## src/rtl/filter_pkg.sv

```systemverilog
// Types and widths shared between the decimation filter and the sample capture
// FIFO, so that both sides agree on the sample format.
package filter_pkg;

  localparam int FILTER_DW = 11;

  typedef logic signed [FILTER_DW-1:0] sample_t;

endpackage

```

## src/rtl/sample_capture_if.sv

```systemverilog
// Bus between a sample producer/consumer (master) and the capture FIFO (slave):
// write strobe, read request, clear, and the registered status/read outputs.
interface sample_capture_if
  import filter_pkg::*;
#(
  parameter int DW    = FILTER_DW,
  parameter int DEPTH = 8,
  parameter int CW    = 16
);

  localparam int LW = $clog2(DEPTH) + 1;

  logic          vin;
  logic [DW-1:0] din;
  logic          rd;
  logic          clr;
  logic [DW-1:0] rdata;
  logic          rvalid;
  logic          empty;
  logic          full;
  logic [LW-1:0] level;
  logic          ovf;
  logic [CW-1:0] cnt;

  modport master (
    output vin, din, rd, clr,
    input  rdata, rvalid, empty, full, level, ovf, cnt
  );

  modport slave (
    input  vin, din, rd, clr,
    output rdata, rvalid, empty, full, level, ovf, cnt
  );

endinterface

```

## src/rtl/sample_fifo_mem.sv

```systemverilog
// DEPTH x DW sample storage: one write port and one registered read port.
// The array itself is never reset; only the read register is.
module sample_fifo_mem #(
  parameter  int DW    = 11,
  parameter  int DEPTH = 8,
  localparam int AW    = $clog2(DEPTH)
) (
  input  logic          i_clk,
  input  logic          i_rst_n,
  input  logic          i_we,
  input  logic [AW-1:0] i_waddr,
  input  logic [DW-1:0] i_wdata,
  input  logic          i_re,
  input  logic [AW-1:0] i_raddr,
  output logic [DW-1:0] o_rdata
);

  logic [DW-1:0] r_mem [DEPTH];
  logic [DW-1:0] r_rdata;

  always_ff @(posedge i_clk) begin
    if (i_we) begin
      r_mem[i_waddr] <= i_wdata;
    end
  end

  // A read of the slot being written in the same cycle returns the old contents,
  // which is what a simultaneous read/write on a full FIFO needs.
  always_ff @(posedge i_clk or negedge i_rst_n) begin
    if (!i_rst_n) begin
      r_rdata <= '0;
    end else if (i_re) begin
      r_rdata <= r_mem[i_raddr];
    end
  end

  assign o_rdata = r_rdata;

endmodule

```

## src/rtl/sample_capture.sv

```systemverilog
// Capture FIFO for filter output samples: pointers, occupancy flags, sticky
// overflow and a saturating accepted-sample counter around sample_fifo_mem.
module sample_capture
  import filter_pkg::*;
#(
  parameter int DW    = FILTER_DW,
  parameter int DEPTH = 8,
  parameter int CW    = 16
) (
  input  logic             i_clk,
  input  logic             i_rst_n,
  sample_capture_if.slave  bus
);

  localparam int AW = $clog2(DEPTH);
  localparam int LW = AW + 1;
  localparam logic [LW-1:0] FULL_LEVEL = LW'(DEPTH);

  logic [AW-1:0] r_wrPtr;
  logic [AW-1:0] r_rdPtr;
  logic [LW-1:0] r_level;
  logic          r_empty;
  logic          r_full;
  logic          r_ovf;
  logic [CW-1:0] r_cnt;
  logic          r_rvalid;

  logic          w_wrAcc;
  logic          w_rdAcc;
  logic          w_drop;
  logic [LW-1:0] w_levelNext;
  logic [DW-1:0] w_rdata;

  // A full FIFO still accepts a write when a read frees the head slot this cycle.
  assign w_rdAcc = bus.rd && !r_empty;
  assign w_wrAcc = bus.vin && (!r_full || bus.rd);
  assign w_drop  = bus.vin && r_full && !bus.rd;

  always_comb begin
    w_levelNext = r_level;
    case ({w_wrAcc, w_rdAcc})
      2'b10:   w_levelNext = r_level + LW'(1);
      2'b01:   w_levelNext = r_level - LW'(1);
      default: w_levelNext = r_level;
    endcase
  end

  always_ff @(posedge i_clk or negedge i_rst_n) begin
    if (!i_rst_n) begin
      r_wrPtr  <= '0;
      r_rdPtr  <= '0;
      r_level  <= '0;
      r_empty  <= 1'b1;
      r_full   <= 1'b0;
      r_rvalid <= 1'b0;
    end else begin
      if (w_wrAcc) begin
        r_wrPtr <= r_wrPtr + AW'(1);
      end
      if (w_rdAcc) begin
        r_rdPtr <= r_rdPtr + AW'(1);
      end
      r_level  <= w_levelNext;
      r_empty  <= (w_levelNext == '0);
      r_full   <= (w_levelNext == FULL_LEVEL);
      r_rvalid <= w_rdAcc;
    end
  end

  // Clear wins over a same-cycle drop or accepted write.
  always_ff @(posedge i_clk or negedge i_rst_n) begin
    if (!i_rst_n) begin
      r_ovf <= 1'b0;
      r_cnt <= '0;
    end else if (bus.clr) begin
      r_ovf <= 1'b0;
      r_cnt <= '0;
    end else begin
      if (w_drop) begin
        r_ovf <= 1'b1;
      end
      if (w_wrAcc && (r_cnt != '1)) begin
        r_cnt <= r_cnt + CW'(1);
      end
    end
  end

  sample_fifo_mem #(
    .DW    (DW),
    .DEPTH (DEPTH)
  ) u_mem (
    .i_clk   (i_clk),
    .i_rst_n (i_rst_n),
    .i_we    (w_wrAcc),
    .i_waddr (r_wrPtr),
    .i_wdata (bus.din),
    .i_re    (w_rdAcc),
    .i_raddr (r_rdPtr),
    .o_rdata (w_rdata)
  );

  assign bus.rdata  = w_rdata;
  assign bus.rvalid = r_rvalid;
  assign bus.empty  = r_empty;
  assign bus.full   = r_full;
  assign bus.level  = r_level;
  assign bus.ovf    = r_ovf;
  assign bus.cnt    = r_cnt;

endmodule

```

## src/flat_wrapper.sv

```systemverilog
// flat-port wrapper written by rule: the top's interface ports become plain ports
module sample_capture_flat import filter_pkg::*;
#(
  parameter int DW    = FILTER_DW,
  parameter int DEPTH = 8,
  parameter int CW    = 16
)
  (i_clk, i_rst_n, bus_vin, bus_din, bus_rd, bus_clr, bus_rdata, bus_rvalid, bus_empty, bus_full, bus_level, bus_ovf, bus_cnt);
  sample_capture_if #(.DW(DW), .DEPTH(DEPTH), .CW(CW)) bus_i ();
  input  logic i_clk;
  input  logic i_rst_n;
  input wire logic [$bits(bus_i.vin)-1:0] bus_vin;
  input wire logic [$bits(bus_i.din)-1:0] bus_din;
  input wire logic [$bits(bus_i.rd)-1:0] bus_rd;
  input wire logic [$bits(bus_i.clr)-1:0] bus_clr;
  output wire logic [$bits(bus_i.rdata)-1:0] bus_rdata;
  output wire logic [$bits(bus_i.rvalid)-1:0] bus_rvalid;
  output wire logic [$bits(bus_i.empty)-1:0] bus_empty;
  output wire logic [$bits(bus_i.full)-1:0] bus_full;
  output wire logic [$bits(bus_i.level)-1:0] bus_level;
  output wire logic [$bits(bus_i.ovf)-1:0] bus_ovf;
  output wire logic [$bits(bus_i.cnt)-1:0] bus_cnt;
  assign bus_i.vin = bus_vin;
  assign bus_i.din = bus_din;
  assign bus_i.rd = bus_rd;
  assign bus_i.clr = bus_clr;
  assign bus_rdata = bus_i.rdata;
  assign bus_rvalid = bus_i.rvalid;
  assign bus_empty = bus_i.empty;
  assign bus_full = bus_i.full;
  assign bus_level = bus_i.level;
  assign bus_ovf = bus_i.ovf;
  assign bus_cnt = bus_i.cnt;
  sample_capture #(.DW(DW), .DEPTH(DEPTH), .CW(CW)) u_core (.i_clk(i_clk), .i_rst_n(i_rst_n), .bus(bus_i));
endmodule
```

## config.mk

```make
export PLATFORM = ihp-sg13g2
export DESIGN_NAME = sample_capture_flat
export DESIGN_NICKNAME = d
export VERILOG_FILES = /design/src/rtl/filter_pkg.sv /design/src/rtl/sample_capture_if.sv /design/src/rtl/sample_fifo_mem.sv /design/src/rtl/sample_capture.sv /design/src/flat_wrapper.sv
export SDC_FILE = /design/constraint.sdc
export NUM_CORES = 1
export LEC_CHECK = 0
export ABC_AREA = 1
export BUFFER_PORTS_ARGS = -buffer_cell sg13g2_buf_2
export CAP_MARGIN = 20
export CORE_ASPECT_RATIO = 1.4
export CORE_MARGIN = 20
export CORE_UTILIZATION = 40
export DETAILED_ROUTE_END_ITERATION = 6
export PLACE_DENSITY = 0.59
export SETUP_SLACK_MARGIN = 0.4
export SLEW_MARGIN = 20
export SYNTH_ARGS = -nofsm -noshare
export SYNTH_HDL_FRONTEND = slang
export SYNTH_SLANG_ARGS = --single-unit
```

## constraint.sdc

```tcl
create_clock -name i_clk -period 3.4 [get_ports i_clk]
set_input_delay 0.34 -clock i_clk [delete_from_list [all_inputs] [get_ports i_clk]]
set_output_delay 0.34 -clock i_clk [all_outputs]
set_load 0.03 [all_outputs]
```

==> run metrics <==
Worst setup endpoint=u_core.bus.cnt[3]$_DFFE_PN0P_; number of remaining DRC errors=0; initial antenna violation count=0; reg-to-reg endpoint=u_core.bus.cnt[3]$_DFFE_PN0P_; Post-CTS Setup Bufs=0; global-route wire length before repair=33,200 um; Core ar.=26,300 um^2; TritonRoute pass-1 iters=4; r2r startpoint=u_core.bus.cnt[0]$_DFFE_PN0P_; Synth top area share=58.1%; initial drt markers=241; Synth Register Bits=129; Synth area leaders=dfrbpq_1, o21ai_1, nand2_1; max incr delay on CP=0.26 ns; Final Instance Area=13,500 um^2; most frequent cells in the layout=dfrbpq_1, nand2_1, o21ai_1, tiehi, inv_1; # Taps=0; maximum clock insertion buffer count=3; Worst-Margin Slew=0.387 ns; crit start category=flip-flop; CP Capture Type=flip-flop; Main synth FF type=dfrbpq_1; Slew Limit Fails=0; final count of hold timing violations=0; DP HPWL=15,500 um; placed insts=821; Pwr per Cell Area=465 nW/um^2; fin crit share=63.1%; max_cap viols=0; grt total ovfl=0; vias per cell=5.72; R2R Setup Slk=1.25 ns; final wirelength=20,700 um; Max-slew headroom=84.5%; most common cell after layout, fill and taps aside=dfrbpq_1; post-layout util=51.5%; critical path arrival=2.39 ns; Crit path required time=3.64 ns; internal power=4.74 mW; sequential share of the synthesized area=58.1%; largest net degree at the start of global routing=17; max-fanout violation count=1; Netlist cell types=24; Hold Slack=0.186 ns; CTS tree=built; clock share of power=30.7%; R2R cell count=12; NetSw=1.55 mW; classification of the worst setup path=flip-flop to flip-flop; hold path depth=3; gpl congestion=0.477; vias in the first global route=5,055; starting density of the core=41.4%; CP Cell Sequence=nand2_2 > nor3_2 > nand4_1 > nor3_2 > nand4_1 > nor3_2 > nand3_1 > nand2_2 > buf_1 > buf_1 > nand3_1 > nand2_2; H-tree Lvls=5; Leakage=880 nW; Worst Hold Class=primary input to flip-flop; die area=42,200 um^2; clock skew=0.00652 ns; fillers=1,511; RSZ-0062 raised after global routing=no; Sw Share=24.7%; Critical-path top delay cell=nand4_1; Mapped Area=10,900 um^2; final worst slack=1.25 ns; start point of the critical path=u_core.bus.cnt[0]$_DFFE_PN0P_; multi-input logic area=3960 um^2; pre-CTS setup slack=1.30 ns; min Tclk post-route=2.15 ns; share of layout cells above drive strength 1=14.6%; worst skew pair latency=0.36 ns; post-CTS sizing=0; Mapped Cells=672; Metal3 WL=9070 um; chip width=179 um; CTS Hold Bufs=0; number of buffers created by CTS=49; Flop pwr share=49.1%; nets@finish=888; total vias in the final route=4,984; Reg clk slew, reported paths=0.02 ns; Detail Route Antenna Nets=0; CTS root buf=buf_8; Post-Layout Cell Count=871; FMAX=0.466 GHz; area grow syn2layout=24.5%; sequential cell area=6320 um^2; GRT Total Usage=6.90%; I/O Buffers=50; wl on Metal2=10,700 um; Post-DP Area=12,000 um^2; total inserted antenna cells=0; Yosys warnings=1; post-synth top area cell=dfrbpq_1; FP Rows=50; Logic pwr share=20.2%; CTS sink cnt=129; # setup viols final=0; Metal4 wire length=873 um; syn avg cell area=16.2 um^2; Die H=235 um; worst vdd ir=7.84 mV; run status=finished with violations; Overall Power=6.29 mW; Ports=51; Crit Path Max Fanout=8; WL/cell=23.8 um; failing checks=fanout limit; TNS Setup=0 ns
cell usage after synthesis (all sizes together), types with 2 or more instances:
| master | count |
|---|---|
| o21ai | 117 |
| nand4 | 3 |
| xnor2 | 6 |
| a22oi | 6 |
| a221oi | 8 |
| nor2b | 2 |
| dfrbpq | 129 |
| nand2b | 31 |
| nor2 | 37 |
| buf | 36 |
| nand3 | 52 |
| a21oi | 17 |
| nor3 | 17 |
| nand2 | 148 |
| xor2 | 2 |
| inv | 57 |
how the worst min path moves through the flow:
stage          slack, ns                          startpoint                                  to
3_5_place_dp        0.28  u_core.u_mem.r_mem[5][7]$_DFFE_PP_  u_core.u_mem.r_mem[5][7]$_DFFE_PP_
2_1_floorplan       0.27  u_core.u_mem.r_mem[0][0]$_DFFE_PP_  u_core.u_mem.r_mem[0][0]$_DFFE_PP_
6_report            0.19                             bus_vin          u_core.bus.ovf$_DFFE_PN0P_
4_1_cts             0.17                             bus_vin          u_core.bus.ovf$_DFFE_PN0P_
3_3_place_gp        0.28  u_core.u_mem.r_mem[1][7]$_DFFE_PP_  u_core.u_mem.r_mem[1][7]$_DFFE_PP_
5_1_grt             0.17                             i_rst_n       u_core.bus.level[3]$_DFF_PN0_
cell type report:
cell class	count	area share [%]
Inverter	57	2.29
Timing Repair Buffer	98	5.95
Multi-Input combinational cell	449	29.2
Clock inverter	1	0.0402
Clock buffer	49	11.1
Sequential cell	129	46.7
Tie cell	88	4.72
metal layers:
| layer | vias to the layer above | global-route usage (%) | part of all wire (%) |
|---|---|---|---|
| Metal4 | 0 | 0.106 | 4.2 |
| Metal1 | 2639 | - | - |
| Metal5 | - | 0 | 0 |
| Metal2 | 2249 | 17.5 | 52 |
| Metal3 | 96 | 10.7 | 44 |
worst max-delay path, delay by kind of cell, from the launching register on:
kind / cells / cell delay, ns
flops: 1 / 0.23
simple gates: 10 / 1.42
buf+inv: 2 / 0.37
kinds of logic (layout without fill, tap and decap cells):
kind of cell / count (synthesis) / count (layout) / share of synthesized area [%]
flip-flops: 129 / 129 / 58.1
buffers and inverters: 93 / 205 / 5.47
AO/OA/AOI/OAI: 148 / 148 / 12.8
multiplexers: 1 / 1 / 0.167
XOR/XNOR: 8 / 8 / 1.07
AND/OR/NAND/NOR: 292 / 292 / 22.3
other: 1 / 88 / 0.0667
sequential cells by signal, summed over array words and instances (netlist names):
register / flops
u_core.u_mem.r_mem: 88
u_core.bus.cnt: 16
u_core.u_mem.o_rdata: 11
u_core.bus.level: 4
u_core.r_rdPtr: 3
u_core.r_wrPtr: 3
u_core.bus.empty: 1
u_core.bus.full: 1
u_core.bus.ovf: 1
u_core.bus.rvalid: 1
power by group through the flow:
stage,logic (mW),registers [mW],clock network (mW)
after detailed placement,1.27,3.10,0
final,1.27,3.09,1.93
after CTS,1.28,3.09,1.96
after floorplan,0.833,3.12,0
after global placement,1.24,3.09,0
after global routing,1.45,3.14,2.03
No activity file was read; power rests on OpenSTA's default activity.
